$ cat src/rtl/spi_apb_pkg.sv
// Shared types for the CoreSPI APB initiator: op codes, response codes,
// FSM states and the CoreSPI register map.
package spi_apb_pkg;

  typedef enum logic [1:0] {
    OP_WRITE = 2'b00,
    OP_READ  = 2'b01,
    OP_POLL  = 2'b10,
    OP_RSVD  = 2'b11
  } op_e;

  typedef enum logic [1:0] {
    RSP_OK      = 2'b00,
    RSP_SLVERR  = 2'b01,
    RSP_POLL_TO = 2'b10,
    RSP_WAIT_TO = 2'b11
  } status_e;

  typedef enum logic [1:0] {
    S_IDLE,
    S_SETUP,
    S_ACCESS,
    S_GAP
  } state_e;

  localparam logic [6:0] REG_CTRL1   = 7'h00;
  localparam logic [6:0] REG_INTCLR  = 7'h04;
  localparam logic [6:0] REG_RXDATA  = 7'h08;
  localparam logic [6:0] REG_TXDATA  = 7'h0C;
  localparam logic [6:0] REG_INTMASK = 7'h10;
  localparam logic [6:0] REG_INTRAW  = 7'h14;
  localparam logic [6:0] REG_CTRL2   = 7'h18;
  localparam logic [6:0] REG_CMD     = 7'h1C;
  localparam logic [6:0] REG_STATUS  = 7'h20;
  localparam logic [6:0] REG_SSEL    = 7'h24;
  localparam logic [6:0] REG_CLKDIV  = 7'h2C;

endpackage

$ cat src/rtl/spi_apb_master_if.sv
// Command/response handshake plus APB3 bus of the CoreSPI initiator.
// The master modport is the initiator's view; slave is the environment's view.
interface spi_apb_master_if #(
  parameter int DW = 8
) ();

  logic          cmd_valid;
  logic          cmd_ready;
  logic [1:0]    cmd_op;
  logic [6:0]    cmd_addr;
  logic [DW-1:0] cmd_wdata;
  logic [DW-1:0] cmd_mask;
  logic          rsp_valid;
  logic [DW-1:0] rsp_rdata;
  logic [1:0]    rsp_status;
  logic          busy;
  logic [6:0]    paddr;
  logic          psel;
  logic          penable;
  logic          pwrite;
  logic [DW-1:0] pwdata;
  logic [DW-1:0] prdata;
  logic          pready;
  logic          pslverr;

  modport master (
    input  cmd_valid, cmd_op, cmd_addr, cmd_wdata, cmd_mask,
    input  prdata, pready, pslverr,
    output cmd_ready, rsp_valid, rsp_rdata, rsp_status, busy,
    output paddr, psel, penable, pwrite, pwdata
  );

  modport slave (
    output cmd_valid, cmd_op, cmd_addr, cmd_wdata, cmd_mask,
    output prdata, pready, pslverr,
    input  cmd_ready, rsp_valid, rsp_rdata, rsp_status, busy,
    input  paddr, psel, penable, pwrite, pwdata
  );

endinterface

$ cat src/rtl/apb_wait_timer.sv
// Loadable down-counter that saturates at zero; used for poll gaps and
// for bounding how long the initiator waits on pready.
module apb_wait_timer #(
  parameter int WIDTH = 8
) (
  input  logic             clk,
  input  logic             rst,
  input  logic             load_i,
  input  logic [WIDTH-1:0] load_val_i,
  input  logic             dec_i,
  output logic             zero_o
);

  logic [WIDTH-1:0] count_q;

  always_ff @(posedge clk) begin
    if (rst) begin
      count_q <= '0;
    end else if (load_i) begin
      count_q <= load_val_i;
    end else if (dec_i && (count_q != '0)) begin
      count_q <= count_q - 1'b1;
    end
  end

  assign zero_o = (count_q == '0);

endmodule

$ cat src/rtl/spi_apb_master.sv
// APB3 initiator for CoreSPI: single-entry write/read/poll commands become
// APB transfers, with a one-cycle response pulse per command.
module spi_apb_master
  import spi_apb_pkg::*;
#(
  parameter int APB_DWIDTH = 8,
  parameter int POLL_LIMIT = 255,
  parameter int POLL_GAP   = 2,
  parameter int WAIT_LIMIT = 16
) (
  input logic               pclk,
  input logic               sreset,
  spi_apb_master_if.master  bus
);

  // Timers count down from limit-1 so that zero marks the last allowed cycle.
  localparam logic [7:0]  WAIT_LOAD = 8'(WAIT_LIMIT - 1);
  localparam logic [3:0]  GAP_LOAD  = 4'((POLL_GAP > 0) ? (POLL_GAP - 1) : 0);
  localparam logic [16:0] POLL_MAX  = 17'(POLL_LIMIT);

  state_e                  state_q, state_d;
  op_e                     op_q, op_d;
  logic [APB_DWIDTH-1:0]   wdata_q, wdata_d;
  logic [APB_DWIDTH-1:0]   mask_q, mask_d;
  logic [6:0]              paddr_q, paddr_d;
  logic                    pwrite_q, pwrite_d;
  logic [APB_DWIDTH-1:0]   pwdata_q, pwdata_d;
  logic [15:0]             poll_cnt_q, poll_cnt_d;
  logic                    rsp_valid_q, rsp_valid_d;
  logic [APB_DWIDTH-1:0]   rsp_rdata_q, rsp_rdata_d;
  logic [1:0]              rsp_status_q, rsp_status_d;
  logic                    wait_load, wait_dec, wait_zero;
  logic                    gap_load, gap_dec, gap_zero;
  logic                    poll_hit, poll_last;

  apb_wait_timer #(.WIDTH(8)) u_wait_timer (
    .clk        (pclk),
    .rst        (sreset),
    .load_i     (wait_load),
    .load_val_i (WAIT_LOAD),
    .dec_i      (wait_dec),
    .zero_o     (wait_zero)
  );

  apb_wait_timer #(.WIDTH(4)) u_gap_timer (
    .clk        (pclk),
    .rst        (sreset),
    .load_i     (gap_load),
    .load_val_i (GAP_LOAD),
    .dec_i      (gap_dec),
    .zero_o     (gap_zero)
  );

  assign poll_hit  = ((bus.prdata & mask_q) == (wdata_q & mask_q));
  assign poll_last = (({1'b0, poll_cnt_q} + 17'd1) == POLL_MAX);

  always_ff @(posedge pclk) begin
    if (sreset) begin
      state_q      <= S_IDLE;
      op_q         <= OP_WRITE;
      wdata_q      <= '0;
      mask_q       <= '0;
      paddr_q      <= '0;
      pwrite_q     <= 1'b0;
      pwdata_q     <= '0;
      poll_cnt_q   <= '0;
      rsp_valid_q  <= 1'b0;
      rsp_rdata_q  <= '0;
      rsp_status_q <= '0;
    end else begin
      state_q      <= state_d;
      op_q         <= op_d;
      wdata_q      <= wdata_d;
      mask_q       <= mask_d;
      paddr_q      <= paddr_d;
      pwrite_q     <= pwrite_d;
      pwdata_q     <= pwdata_d;
      poll_cnt_q   <= poll_cnt_d;
      rsp_valid_q  <= rsp_valid_d;
      rsp_rdata_q  <= rsp_rdata_d;
      rsp_status_q <= rsp_status_d;
    end
  end

  always_comb begin
    state_d      = state_q;
    op_d         = op_q;
    wdata_d      = wdata_q;
    mask_d       = mask_q;
    paddr_d      = paddr_q;
    pwrite_d     = pwrite_q;
    pwdata_d     = pwdata_q;
    poll_cnt_d   = poll_cnt_q;
    rsp_valid_d  = 1'b0;
    rsp_rdata_d  = rsp_rdata_q;
    rsp_status_d = rsp_status_q;
    wait_load    = 1'b0;
    wait_dec     = 1'b0;
    gap_load     = 1'b0;
    gap_dec      = 1'b0;

    case (state_q)
      S_IDLE: begin
        if (bus.cmd_valid) begin
          op_d       = (bus.cmd_op == OP_POLL)  ? OP_POLL  :
                       (bus.cmd_op == OP_WRITE) ? OP_WRITE : OP_READ;
          wdata_d    = bus.cmd_wdata;
          mask_d     = bus.cmd_mask;
          paddr_d    = bus.cmd_addr;
          pwrite_d   = (bus.cmd_op == OP_WRITE);
          pwdata_d   = (bus.cmd_op == OP_WRITE) ? bus.cmd_wdata : '0;
          poll_cnt_d = '0;
          state_d    = S_SETUP;
        end
      end
      S_SETUP: begin
        wait_load = 1'b1;
        state_d   = S_ACCESS;
      end
      S_ACCESS: begin
        if (bus.pready) begin
          if (op_q != OP_WRITE) begin
            rsp_rdata_d = bus.prdata;
          end
          // Completion priority: slave error, plain access, poll match, poll exhaustion.
          if (bus.pslverr) begin
            rsp_valid_d  = 1'b1;
            rsp_status_d = RSP_SLVERR;
            state_d      = S_IDLE;
          end else if ((op_q != OP_POLL) || poll_hit) begin
            rsp_valid_d  = 1'b1;
            rsp_status_d = RSP_OK;
            state_d      = S_IDLE;
          end else if (poll_last) begin
            rsp_valid_d  = 1'b1;
            rsp_status_d = RSP_POLL_TO;
            state_d      = S_IDLE;
          end else begin
            poll_cnt_d = poll_cnt_q + 16'd1;
            if (POLL_GAP == 0) begin
              state_d = S_SETUP;
            end else begin
              gap_load = 1'b1;
              state_d  = S_GAP;
            end
          end
        end else if (wait_zero) begin
          rsp_valid_d  = 1'b1;
          rsp_status_d = RSP_WAIT_TO;
          state_d      = S_IDLE;
        end else begin
          wait_dec = 1'b1;
        end
      end
      S_GAP: begin
        if (gap_zero) begin
          state_d = S_SETUP;
        end else begin
          gap_dec = 1'b1;
        end
      end
      default: state_d = S_IDLE;
    endcase
  end

  assign bus.cmd_ready  = (state_q == S_IDLE);
  assign bus.busy       = (state_q != S_IDLE);
  assign bus.psel       = (state_q == S_SETUP) || (state_q == S_ACCESS);
  assign bus.penable    = (state_q == S_ACCESS);
  assign bus.paddr      = paddr_q;
  assign bus.pwrite     = pwrite_q;
  assign bus.pwdata     = pwdata_q;
  assign bus.rsp_valid  = rsp_valid_q;
  assign bus.rsp_rdata  = rsp_rdata_q;
  assign bus.rsp_status = rsp_status_q;

endmodule
$ cat src/flat_wrapper.sv
// flat-port wrapper written by rule: the top's interface ports become plain ports
module spi_apb_master_flat import spi_apb_pkg::*;
#(
  parameter int APB_DWIDTH = 8,
  parameter int POLL_LIMIT = 255,
  parameter int POLL_GAP   = 2,
  parameter int WAIT_LIMIT = 16
)
  (pclk, sreset, bus_cmd_valid, bus_cmd_op, bus_cmd_addr, bus_cmd_wdata, bus_cmd_mask, bus_prdata, bus_pready, bus_pslverr, bus_cmd_ready, bus_rsp_valid, bus_rsp_rdata, bus_rsp_status, bus_busy, bus_paddr, bus_psel, bus_penable, bus_pwrite, bus_pwdata);
  spi_apb_master_if bus_i ();
  input logic pclk;
  input logic sreset;
  input wire logic [$bits(bus_i.cmd_valid)-1:0] bus_cmd_valid;
  input wire logic [$bits(bus_i.cmd_op)-1:0] bus_cmd_op;
  input wire logic [$bits(bus_i.cmd_addr)-1:0] bus_cmd_addr;
  input wire logic [$bits(bus_i.cmd_wdata)-1:0] bus_cmd_wdata;
  input wire logic [$bits(bus_i.cmd_mask)-1:0] bus_cmd_mask;
  input wire logic [$bits(bus_i.prdata)-1:0] bus_prdata;
  input wire logic [$bits(bus_i.pready)-1:0] bus_pready;
  input wire logic [$bits(bus_i.pslverr)-1:0] bus_pslverr;
  output wire logic [$bits(bus_i.cmd_ready)-1:0] bus_cmd_ready;
  output wire logic [$bits(bus_i.rsp_valid)-1:0] bus_rsp_valid;
  output wire logic [$bits(bus_i.rsp_rdata)-1:0] bus_rsp_rdata;
  output wire logic [$bits(bus_i.rsp_status)-1:0] bus_rsp_status;
  output wire logic [$bits(bus_i.busy)-1:0] bus_busy;
  output wire logic [$bits(bus_i.paddr)-1:0] bus_paddr;
  output wire logic [$bits(bus_i.psel)-1:0] bus_psel;
  output wire logic [$bits(bus_i.penable)-1:0] bus_penable;
  output wire logic [$bits(bus_i.pwrite)-1:0] bus_pwrite;
  output wire logic [$bits(bus_i.pwdata)-1:0] bus_pwdata;
  assign bus_i.cmd_valid = bus_cmd_valid;
  assign bus_i.cmd_op = bus_cmd_op;
  assign bus_i.cmd_addr = bus_cmd_addr;
  assign bus_i.cmd_wdata = bus_cmd_wdata;
  assign bus_i.cmd_mask = bus_cmd_mask;
  assign bus_i.prdata = bus_prdata;
  assign bus_i.pready = bus_pready;
  assign bus_i.pslverr = bus_pslverr;
  assign bus_cmd_ready = bus_i.cmd_ready;
  assign bus_rsp_valid = bus_i.rsp_valid;
  assign bus_rsp_rdata = bus_i.rsp_rdata;
  assign bus_rsp_status = bus_i.rsp_status;
  assign bus_busy = bus_i.busy;
  assign bus_paddr = bus_i.paddr;
  assign bus_psel = bus_i.psel;
  assign bus_penable = bus_i.penable;
  assign bus_pwrite = bus_i.pwrite;
  assign bus_pwdata = bus_i.pwdata;
  spi_apb_master #(.APB_DWIDTH(APB_DWIDTH), .POLL_LIMIT(POLL_LIMIT), .POLL_GAP(POLL_GAP), .WAIT_LIMIT(WAIT_LIMIT)) u_core (.pclk(pclk), .sreset(sreset), .bus(bus_i));
endmodule
$ cat config.mk
export PLATFORM = asap7
export DESIGN_NAME = spi_apb_master_flat
export DESIGN_NICKNAME = d
export VERILOG_FILES = /design/src/rtl/spi_apb_pkg.sv /design/src/rtl/spi_apb_master_if.sv /design/src/rtl/apb_wait_timer.sv /design/src/rtl/spi_apb_master.sv /design/src/flat_wrapper.sv
export SDC_FILE = /design/constraint.sdc
export NUM_CORES = 1
export LEC_CHECK = 0
export BUFFER_PORTS_ARGS = -buffer_cell BUFx4_ASAP7_75t_R
export CAP_MARGIN = 20
export CORE_MARGIN = 1.2
export CORE_UTILIZATION = 52
export CORNER = TC
export DETAILED_ROUTE_END_ITERATION = 10
export HOLD_SLACK_MARGIN = 6.0
export PLACE_DENSITY = 0.78
export SKIP_CTS_REPAIR_TIMING = 1
export SLEW_MARGIN = 10
export SYNTH_ARGS = -nofsm -noshare
export SYNTH_HDL_FRONTEND = slang
export SYNTH_SLANG_ARGS = --single-unit
$ cat constraint.sdc
# times in ps, capacitances in fF
create_clock -name pclk -period 361 [get_ports pclk]
set_input_delay 36.1 -clock pclk [delete_from_list [all_inputs] [get_ports pclk]]
set_output_delay 36.1 -clock pclk [all_outputs]
set_load 0.5 [all_outputs]
Yosys cells after proc, flatten, opt, wreduce, memory -nomap -nowiden

Cells that the tools add are included.

Word-level logic and storage cells: 103
Register bits: 75
Input bits: 38
Output and inout port bits: 31

Bitwise logic cells: 3
Add/sub/neg operators: 4
Equal/unequal tests: 15
Mux-type cells: 42
Reductions and logical operators: 24

Operators by type and width:

| kind                  | number |
|---|---|
| $mux 16               | 5 |
| $pmux 16 s2           | 1 |
| $mux 2                | 13 |
| $mux 1                | 19 |
| $add 16x1->17 const B | 1 |
| $eq 17x8->1 const B   | 1 |
| $add 16x1->16 const B | 1 |
| $and 8x8->8           | 2 |
| $ne 2x2->1 const B    | 6 |
| $reduce_bool 2->1     | 6 |
| $reduce_and 3->1      | 3 |
| $eq 8x8->1            | 1 |
| $logic_not 8->1       | 1 |
| $mux 4                | 2 |
| $mux 8                | 1 |
| $pmux 2 s4            | 1 |
| $reduce_bool 8->1     | 1 |
| $sub 8x1->8 const B   | 1 |
| $eq 2x2->1 const B    | 3 |
| $reduce_and 6->1      | 1 |
| $reduce_or 2->1       | 3 |
| $logic_not 2->1       | 2 |
| $logic_not 4->1       | 1 |
| $ne 4x1->1 const B    | 1 |
| 9 further kinds       | 11 |

Depth between registers and ports, before layout

Gate-level depths: netlist (run 1).

Depth in word-level cells: 8
Gate-level depth with buffers: 10

By module

A second synthesis (run 1) with hierarchy kept.

Cell total of the unflattened synthesis: 469
Area total of the unflattened synthesis: 59.501 um^2

Modules (own cells, without submodules):

| module                                | sequential area each (um^2) | area an instance (um^2) | instances | cells each |
|---|---|---|---|---|
| spi_apb_master                        | 18.371                      | 47.939                  | 1         | 379 |
| apb_wait_timer at u_core.u_wait_timer | 2.333                       | 8.165                   | 1         | 64 |
| apb_wait_timer at u_core.u_gap_timer  | 1.166                       | 3.397                   | 1         | 26 |

Worst setup path before layout (run 1)

No wires, ideal clock.

Path type: register to register
From: register u_core.poll_cnt_q[1]
To: register u_core.u_gap_timer.count_q[1]
Data required time: 340.9 ps
Clock period less this slack: 354.5 ps
Data arrival time: 334.4 ps
Buffers on the path: 4
Slack: 6.5 ps
Stages on the path, launching flop included: 11
Path through: DFFHQNx1 > BUFx6f > OR5x1 > BUFx6f > OR2x2 > BUFx6f > AO221x1 > OR5x1 > BUFx6f > NAND2x1 > OA211x2

Word-level cells in the longest chain between the ends: 8

RTL lines:

| what                      | RTL line              | source |
|---|---|---|
| start: declaration        | spi_apb_master.sv:28  | `logic [15:0] poll_cnt_q, poll_cnt_d;` |
| start signal: assignment  | spi_apb_master.sv:78  | `poll_cnt_q <= poll_cnt_d;` |
| $add 16x1->17             | spi_apb_master.sv:55  | `assign poll_last = (({1'b0, poll_cnt_q} + 17'd1) == POLL_MAX);` |
| $eq 17x8->1               | spi_apb_master.sv:55  |  |
| $mux 1                    | spi_apb_master.sv:134 | `end else if (poll_last) begin` |
| $mux 1                    | spi_apb_master.sv:130 | `end else if ((op_q != OP_POLL) \|\| poll_hit) begin` |
| $mux 1                    | spi_apb_master.sv:126 | `if (bus.pslverr) begin` |
| $mux 1                    | spi_apb_master.sv:121 | `if (bus.pready) begin` |
| $mux 1                    | spi_apb_master.sv:102 | `case (state_q)` |
| $reduce_or 2->1 (no line) | n/a                   |  |
| end signal: assignment    | apb_wait_timer.sv:20  | `count_q <= load_val_i;` |
| end signal: assignment    | apb_wait_timer.sv:22  | `count_q <= count_q - 1'b1;` |
| end: declaration          | apb_wait_timer.sv:14  | `logic [WIDTH-1:0] count_q;` |

Every way passes these cells.
A chain may end at the register's enable or synchronous reset.

Worst setup path after layout (run 1)

From: register u_core.poll_cnt_q[0]
To: register u_core.rsp_status_q[1] (netlist: u_core.bus.rsp_status[1])

Word-level cells in the longest chain between the ends: 4

RTL lines:

| what                       | RTL line             | source |
|---|---|---|
| $add 16x1->17              | spi_apb_master.sv:55 |  |
| $eq 17x8->1                | spi_apb_master.sv:55 |  |
| $ne 4x1->1 (no line)       | n/a                  |  |
| $reduce_and 3->1 (no line) | n/a                  |  |
| end signal: assignment     | spi_apb_master.sv:81 | `rsp_status_q <= rsp_status_d;` |
| end: declaration           | spi_apb_master.sv:31 | `logic [1:0] rsp_status_q, rsp_status_d;` |

Every way passes these cells.

==> impl_metrics.json, run 1 <==
{
  "slowest_delay_ps": 71,
  "diodes": 0,
  "worst_pin_slew_ps": 112,
  "max_cap_viol_count": 0,
  "drc": 0,
  "cts.sinks": 75,
  "synthFlopType": "DFFHQNx1",
  "worstPathArrival_ps": 406,
  "fin_util": 0.660,
  "dp_hpwl_um": 828,
  "io_buffers": 68,
  "peakVddDrop_mv": 5.86,
  "nFillCells": 520,
  "grt_pass1_wl_um": 1790,
  "final_cells": 637,
  "grt_pass1_vias": 3980,
  "synthCells": 446,
  "cellPowerDensity_nw_per_um2": 9770,
  "dpl_worst_slack_ps": -8.84,
  "p_total_uw": 690,
  "startpoint_type": "flop",
  "drive_above_1_share": 0.467,
  "hold_violations": 0,
  "syn_area_um2": 57.2,
  "fin_worst_skew_ps": 7.04,
  "wirelength_um": 1150,
  "p_int_uw": 478,
  "rows": 38,
  "cts_buffers": 9,
  "most-common-layout-cells": "75 x DFFHQNx1, 68 x BUFx4, 64 x INVx1, 42 x BUFx2, 41 x OA211x2",
  "rsz0062_at_grt": "true",
  "path_buf_inv": 1,
  "cts_tree": "done",
  "dr.pass1.iters": 4,
  "clock_latency_ps": 68,
  "swShare": 0.306,
  "synth.area.top_cells": "DFFHQNx1 38%, OA211x2 8.4%, NAND2x1 5.4%",
  "cts-root-buf": "BUFx2",
  "ys_seq_area_frac": 0.382,
  "grt_overflow": 0,
  "min_path_type": "primary input to flop",
  "multi_input_area_um2": 30.4,
  "wl_per_cell_um": 1.81,
  "final_max_slew_viol_count": 0,
  "worst_path_dominant_cell_family": "simple AND/OR/NAND/NOR gates",
  "final_nets": 594,
  "finalSetupViolations": 0,
  "final_common_cell": "DFFHQNx1",
  "die_w_um": 12.9,
  "fmax_mhz": 2820,
  "core_um2": 107,
  "htree_levels": 3,
  "cp.required_ps": 412,
  "syn_nets": 484,
  "path_clk_slew_ps": 39,
  "syn_to_final_growth_pct": 23.4,
  "seq_area_um2": 21.9,
  "async_flop_share": 0,
  "status": "complete, no violations",
  "synth_cell_types": 34,
  "comb_power_share": 0.322,
  "crit_chain": "OR5x1 > BUFx3 > OR2x2 > AO221x1 > OR5x2 > AO21x2 > AOI221x1",
  "grt_usage": 0.0818,
  "path_max_fanout": 5,
  "globalplace.congestion": 0.550,
  "period_share": 0.983,
  "ys_seq_elements": 75,
  "path_class": "flop to flop",
  "cp_slowest_cell": "OR5x2",
  "ioPinCount": 69,
  "synth_top_area_cell": "DFFHQNx1",
  "setup_ws_ps": 6.13,
  "die_h_um": 12.9,
  "viasPerCell": 6.93,
  "die_area_um2": 166,
  "leakagePower_uw": 0.0691,
  "drt-initial-drc-count": 90,
  "p_seq_frac": 0.457,
  "initial_core_util": 0.535,
  "vias": 4414,
  "dp.cells": 585,
  "min_period_ps": 355,
  "slew_headroom": 0.651,
  "clockBufferDepth": 2,
  "netlist.area_leader.share": 0.382,
  "grt_max_degree": 40,
  "yosysWarnings": 1,
  "p_switching_uw": 211,
  "syn_avg_cell_area_um2": 0.128,
  "endpoint_kind": "flop",
  "drtAntennaViolNets": 0,
  "power.share.clock": 0.221,
  "fin_setup_tns_ps": 0
}
Yosys cell counts (5+ instances only):
master and count:
NOR2x1 20, NAND2x1 35, XOR2x2 9, OR5x1 7
AOI21x1 7, OA211x2 41, AND3x1 24, OR4x1 14
XNOR2x2 9, INVx1 64, OA21x2 28, OAI21x1 6
BUFx2 22, AND2x2 13, AO221x1 5, AND5x1 6
AO32x1 7, DFFHQNx1 75, OR3x1 11, OR2x2 11
AO21x1 5
power groups by stage:
stage	clock network (uW)	registers, uW	logic (uW)
floorplan	0	322	164
global placement	0	326	213
detailed placement	0	327	215
CTS	155	315	215
global route	162	318	233
finish	152	315	222
path summary, 6_finish.rpt:
check | from | end | slack [ps] | cells after the start
worst max-delay path | u_core.poll_cnt_q[0] | u_core.bus.rsp_status[1] | 6 | 7
worst min-delay path | bus_pslverr | u_core.bus.rsp_status[0] | 13 | 4
worst max register to register | u_core.poll_cnt_q[0] | u_core.bus.rsp_status[1] | 6 | 7
worst min register to register | u_core.bus.pwdata[3] | u_core.bus.pwdata[3] | 68 | 2
registers in the layout (all words and copies together), names as in the netlist, 4 cells and up:
| name | count |
|---|---|
| u_core.wdata_q | 8 |
| u_core.bus.pwdata | 8 |
| u_core.u_gap_timer.count_q | 4 |
| u_core.u_wait_timer.count_q | 8 |
| u_core.bus.paddr | 7 |
| u_core.poll_cnt_q | 16 |
| u_core.mask_q | 8 |
| u_core.bus.rsp_rdata | 8 |
worst register-to-register path, delay by kind of cell (launching register included):
kind / cells / stage delay, ps
buf+inv: 1 / 28
flops: 1 / 59
simple gates: 3 / 161
compound gates: 3 / 93
layer usage:
layer	up-vias	wire, um	track usage
M7	-	0	0
M6	0	0	0
M5	0	43	0.0262
M4	49	112	0.0297
M3	275	544	0.155
M2	2314	452	0.189
M1	1776	-	-
cells by family (layout without fill, tap and decap cells):
family | count (synthesis) | after routing | share of synthesized area
DFF | 75 | 75 | 0.382
xor gates and xnor gates | 19 | 19 | 0.0535
and+or+nand+nor | 148 | 149 | 0.241
AOI/OAI and AO/OA | 113 | 113 | 0.234
buffers and inverters | 91 | 205 | 0.0892
per-stage QoR:
stage | area, um^2 | hold slack, ps
floorplan | 57.2 | 55.5
global placement | 66.2 | 68.2
detailed placement | 66.2 | 69.3
CTS | 67.9 | -1.88
global route | 70.6 | 8.58
finish | 70.6 | 13.3
area by class of cell:
class / instances / share of cell area
Multi-Input combinational cell: 281 / 0.431
Sequential cell: 75 / 0.310
Timing Repair Buffer: 125 / 0.165
Inverter: 64 / 0.0396
Tap cell: 76 / 0.0314
Clock buffer: 13 / 0.0184
Clock inverter: 3 / 0.00454
No activity file was read; power rests on OpenSTA's default activity.
==> run 2, diff against run 1 <==
Settings changed: ABC_CLOCK_PERIOD_IN_PS from default to 361, CAP_MARGIN 20 to default, CORE_ASPECT_RATIO from default to 0.7.
==> run 2 against run 1 <==
  * First-iteration DRC count up 2.2%
  * Routed wire length up 6.9%
  * Die area rose by 0.49%
  * Core utilization is 0.42 points lower
  * Count of clock-buffer cells in the layout up 1
  * Critical path depth is 1 lower
  * Clock skew fell by 2.2 ps
  * Fmax grew 1.2%
  * Critical path type unchanged
  * Highest routed layer unchanged
==> impl_metrics.json, run 2 (synthesis gave the netlist of run 1 again) <==
{
  "status": "complete, no violations",
  "rsz0062_at_grt": "false",
  "wl_m3_um": 549,
  "drtAntennaViolNets": 0,
  "r2r_cells": 6,
  "max_cap_viol_count": 0,
  "fin_setup_tns_ps": 0,
  "die_h_um": 11.2,
  "final_common_cell": "BUFx4",
  "min_path_type": "primary input to flop",
  "cellPowerDensity_nw_per_um2": 10500,
  "wirelength_um": 1230,
  "syn_to_final_growth_pct": 19.7,
  "min_period_ps": 351,
  "drt-initial-drc-count": 92,
  "top_register": "u_core.poll_cnt_q",
  "power.share.clock": 0.259,
  "wl_m4_um": 120,
  "rows": 31,
  "hold_depth": 2,
  "path_clk_slew_ps": 25,
  "cts_tree": "done",
  "vias": 4364,
  "path_max_fanout": 9,
  "startpoint": "u_core.poll_cnt_q[0]",
  "comb_power_share": 0.300,
  "core_um2": 104,
  "most-common-layout-cells": "77 x BUFx4, 75 x DFFHQNx1, 64 x INVx1, 41 x OA211x2, 35 x NAND2x1",
  "diodes": 0,
  "cts-root-buf": "BUFx4",
  "clockBufferDepth": 2,
  "leakagePower_uw": 0.0680,
  "cts_buffers": 9,
  "p_total_uw": 719,
  "drc": 0,
  "die_area_um2": 167,
  "cp.required_ps": 412,
  "peakVddDrop_mv": 3.51,
  "path_class": "flop to flop",
  "r2r_end": "u_core.u_gap_timer.count_q[1]",
  "slew_headroom": 0.539,
  "globalplace.congestion": 0.566,
  "io_buffers": 68,
  "wl_per_cell_um": 2.07,
  "min_to": "u_core.bus.paddr[5]",
  "viasPerCell": 7.33,
  "grt_usage": 0.0906,
  "grt_max_degree": 38,
  "fmax_mhz": 2850,
  "r2r_slack_ps": 10,
  "largest_reg_flops": 16,
  "drive_above_1_share": 0.441,
  "die_w_um": 14.9,
  "endpoint_kind": "flop",
  "p_switching_uw": 211,
  "final_nets": 566,
  "fin_util": 0.656,
  "grt_pass1_vias": 4120,
  "worst_pin_slew_ps": 148,
  "finalSetupViolations": 0,
  "fin_worst_skew_ps": 4.82,
  "ioPinCount": 69,
  "p_int_uw": 509,
  "clock_latency_ps": 64,
  "worstPathArrival_ps": 402,
  "swShare": 0.293,
  "cts.sinks": 75,
  "startpoint_type": "flop",
  "dr.pass1.iters": 4,
  "grt_overflow": 0,
  "dp_hpwl_um": 936,
  "initial_core_util": 0.548,
  "reg2reg_from": "u_core.poll_cnt_q[0]",
  "hold_violations": 0,
  "drt-m2-wl_um": 504,
  "grt_pass1_wl_um": 1960,
  "p_seq_frac": 0.442,
  "final_max_slew_viol_count": 0,
  "min_from": "bus_cmd_addr[5]",
  "period_share": 0.972,
  "htree_levels": 3
}
[run 2: metrics by stage]
stage               area, um^2  setup slack (ps)  hold WS, ps  cells
finish                    68.5              10.3         9.46    595
global route              68.5              2.99         6.19    595
CTS                       68.2              8.27         8.10    592
detailed placement        66.1              6.14         69.7    576
global placement          66.1              13.9         69.3    576
floorplan                 57.2              6.45         55.5    446
[run 2: worst max-delay path by stage]
stage	end	slack [ps]	cells after the start
after detailed placement	u_core.u_gap_timer.count_q[1]	6	6
after global placement	u_core.u_gap_timer.count_q[1]	14	6
final	u_core.u_gap_timer.count_q[1]	10	6
after floorplan	u_core.u_gap_timer.count_q[1]	6	10
after global routing	u_core.poll_cnt_q[5]	3	8
after CTS	u_core.u_gap_timer.count_q[1]	8	6
[run 2: metal layers]
| metal | track usage | vias up | part of all wire |
|---|---|---|---|
| M7 | 0 | - | 0 |
| M1 | - | 1715 | - |
| M3 | 0.169 | 282 | 0.45 |
| M4 | 0.0307 | 57 | 0.097 |
| M5 | 0.0286 | 0 | 0.046 |
| M6 | 0 | 0 | 0 |
| M2 | 0.214 | 2310 | 0.41 |
[run 2: power groups by stage]
stage | Clock [uW] | Combinational (uW) | Sequential [uW]
2_1_floorplan | 0 | 164 | 322
3_3_place_gp | 0 | 210 | 328
3_5_place_dp | 0 | 214 | 328
4_1_cts | 187 | 215 | 318
5_1_grt | 194 | 225 | 319
6_report | 186 | 216 | 318
[run 2: worst max-delay path, stage by stage, from the launching register on]
cell and delay (ps):
DFFHQNx1 56, OR5x1 67, OR3x1 50, XNOR2x1 30, OR5x2 70, NAND2x1 32, OA211x2 31
[run 2: cell type report]
class                      instances  area (um^2)
clock inverter                     2        0.146
inverter                          64         2.80
timing repair buffer              98         9.64
fill                             564         35.9
multi-input combinational        280         30.4
tap                               62         1.81
clock buffer                      14         1.87
sequential                        75         21.9
==> run 3, diff against run 2 <==
Settings changed: CORE_MARGIN 1.2 to default.
==> run 3 against run 2 <==
  * Combinational power about the same
  * Setup slack improved by 3.8 ps
  * Cell count increased by 1.2%
  * Core utilization decreased by 1.6 points
  * Die area decreased by 6.2%
  * Clock skew decreased by 0.79 ps
  * Register-to-register slack improved by 4 ps
  * First-iteration DRC count increased by 49%
  * Sequential cell count unchanged
  * Fmax increased by 1.1%
==> impl_metrics.json, run 3 (synthesis gave the netlist of run 1 again) <==
{
  "path_buf_inv": 2,
  "diodes": 0,
  "vias": 4341,
  "finalSetupViolations": 0,
  "final_max_slew_viol_count": 0,
  "wl_per_cell_um": 1.93,
  "min_to": "u_core.mask_q[2]",
  "drive_above_1_share": 0.442,
  "min_path_type": "primary input to flop",
  "r2r_end": "u_core.u_gap_timer.count_q[1]",
  "rows": 32,
  "post-route-cell-area_um2": 69.0,
  "worst_pin_slew_ps": 97.0,
  "r2r_cells": 8,
  "leakagePower_uw": 0.0687,
  "endpoint_kind": "flop",
  "syn_to_final_growth_pct": 20.6,
  "final_common_cell": "BUFx4",
  "peakVddDrop_mv": 2.79,
  "cp.depth": 8,
  "slowest_delay_ps": 62,
  "cts-root-buf": "BUFx4",
  "cts.sinks": 75,
  "max_cap_viol_count": 0,
  "cp_slowest_cell": "OR5x1",
  "cts_tree": "done",
  "cellPowerDensity_nw_per_um2": 10500,
  "crit_top_cell": "OR5x1",
  "min_from": "bus_cmd_mask[2]",
  "drtAntennaViolNets": 0,
  "path_max_fanout": 10,
  "nFillCells": 558,
  "reg2reg_from": "u_core.poll_cnt_q[2]",
  "period_share": 0.961,
  "grt_pass1_wl_um": 1870,
  "fin_worst_skew_ps": 4.03,
  "cp.required_ps": 412,
  "hold_violations": 0,
  "io_buffers": 68,
  "dr.pass1.iters": 3,
  "ioPinCount": 69,
  "worstPathArrival_ps": 398,
  "slew_headroom": 0.697,
  "hold_ws_ps": 9.71,
  "globalplace.congestion": 0.558,
  "startpoint_type": "flop",
  "die_h_um": 10.8,
  "grt_usage": 0.0921,
  "final_cells": 602,
  "die_area_um2": 157,
  "most-common-layout-cells": "77 x BUFx4, 75 x DFFHQNx1, 64 x INVx1, 41 x OA211x2, 35 x NAND2x1",
  "final_nets": 571,
  "path_clk_slew_ps": 24,
  "fin_setup_tns_ps": 0,
  "clockBufferDepth": 2,
  "status": "complete, no violations",
  "crit_chain": "OR5x1 > BUFx3 > OR2x2 > AO221x1 > OR5x1 > BUFx6f > NAND2x1 > OA211x2",
  "viasPerCell": 7.21,
  "placed_cell_area_um2": 66.3,
  "initial_core_util": 0.531,
  "worst_path_dominant_cell_family": "simple AND/OR/NAND/NOR gates",
  "min_period_ps": 347,
  "wirelength_um": 1160,
  "grt_overflow": 0,
  "r2r_slack_ps": 14,
  "core_um2": 108,
  "fmax_mhz": 2880,
  "drt-initial-drc-count": 137,
  "die_w_um": 14.5,
  "drc": 0,
  "htree_levels": 3,
  "dp.cells": 578,
  "cts_buffers": 9,
  "largest_reg_flops": 16,
  "rsz0062_at_grt": "false",
  "grt_pass1_vias": 3961,
  "clock_latency_ps": 64,
  "hold_depth": 2,
  "dp_hpwl_um": 866,
  "top_register": "u_core.poll_cnt_q",
  "grt_max_degree": 53,
  "path_class": "flop to flop"
}
[run 3: power by group]
part / total, uW / internal (uW) / switching [uW]
Combinational: 217 / 119 / 97.1
Clock: 190 / 103 / 87.2
Sequential: 317 / 292 / 24.3
[run 3: area by class of cell]
cell class              count  area, um^2  area share
well taps                  64        1.87      0.0270
clock inverters             1       0.102     0.00148
flip-flops and latches     75        21.9       0.317
multi-input cells         280        30.3       0.439
repair buffers            103        10.1       0.147
inverters                  64        2.80      0.0406
clock buffers              15        1.98      0.0287
[run 3: routing by layer]
metal | wire length (um) | up-vias | track usage
M2 | 495 | 2297 | 0.230
M5 | 45 | 0 | 0.0270
M3 | 502 | 262 | 0.161
M1 | - | 1727 | -
M4 | 116 | 55 | 0.0333
M6 | 0 | 0 | 0
M7 | 0 | - | 0
[run 3: worst max-delay path by stage]
stage	endpoint	startpoint	slack (ps)
6_report	u_core.u_gap_timer.count_q[1]	u_core.poll_cnt_q[2]	14
5_1_grt	u_core.u_gap_timer.count_q[1]	u_core.poll_cnt_q[2]	6
4_1_cts	u_core.u_gap_timer.count_q[1]	u_core.poll_cnt_q[2]	17
3_5_place_dp	u_core.u_gap_timer.count_q[1]	u_core.poll_cnt_q[3]	17
3_3_place_gp	u_core.u_gap_timer.count_q[1]	u_core.poll_cnt_q[4]	23
2_1_floorplan	u_core.u_gap_timer.count_q[1]	u_core.poll_cnt_q[1]	6
[run 3: per-stage QoR]
stage	util	setup WS [ps]	power, uW
after floorplan	-	6.45	485
after global placement	0.615	22.8	538
after detailed placement	0.615	17.0	541
after CTS	0.635	17.2	723
after global routing	0.640	6.06	745
final	0.640	14.0	724
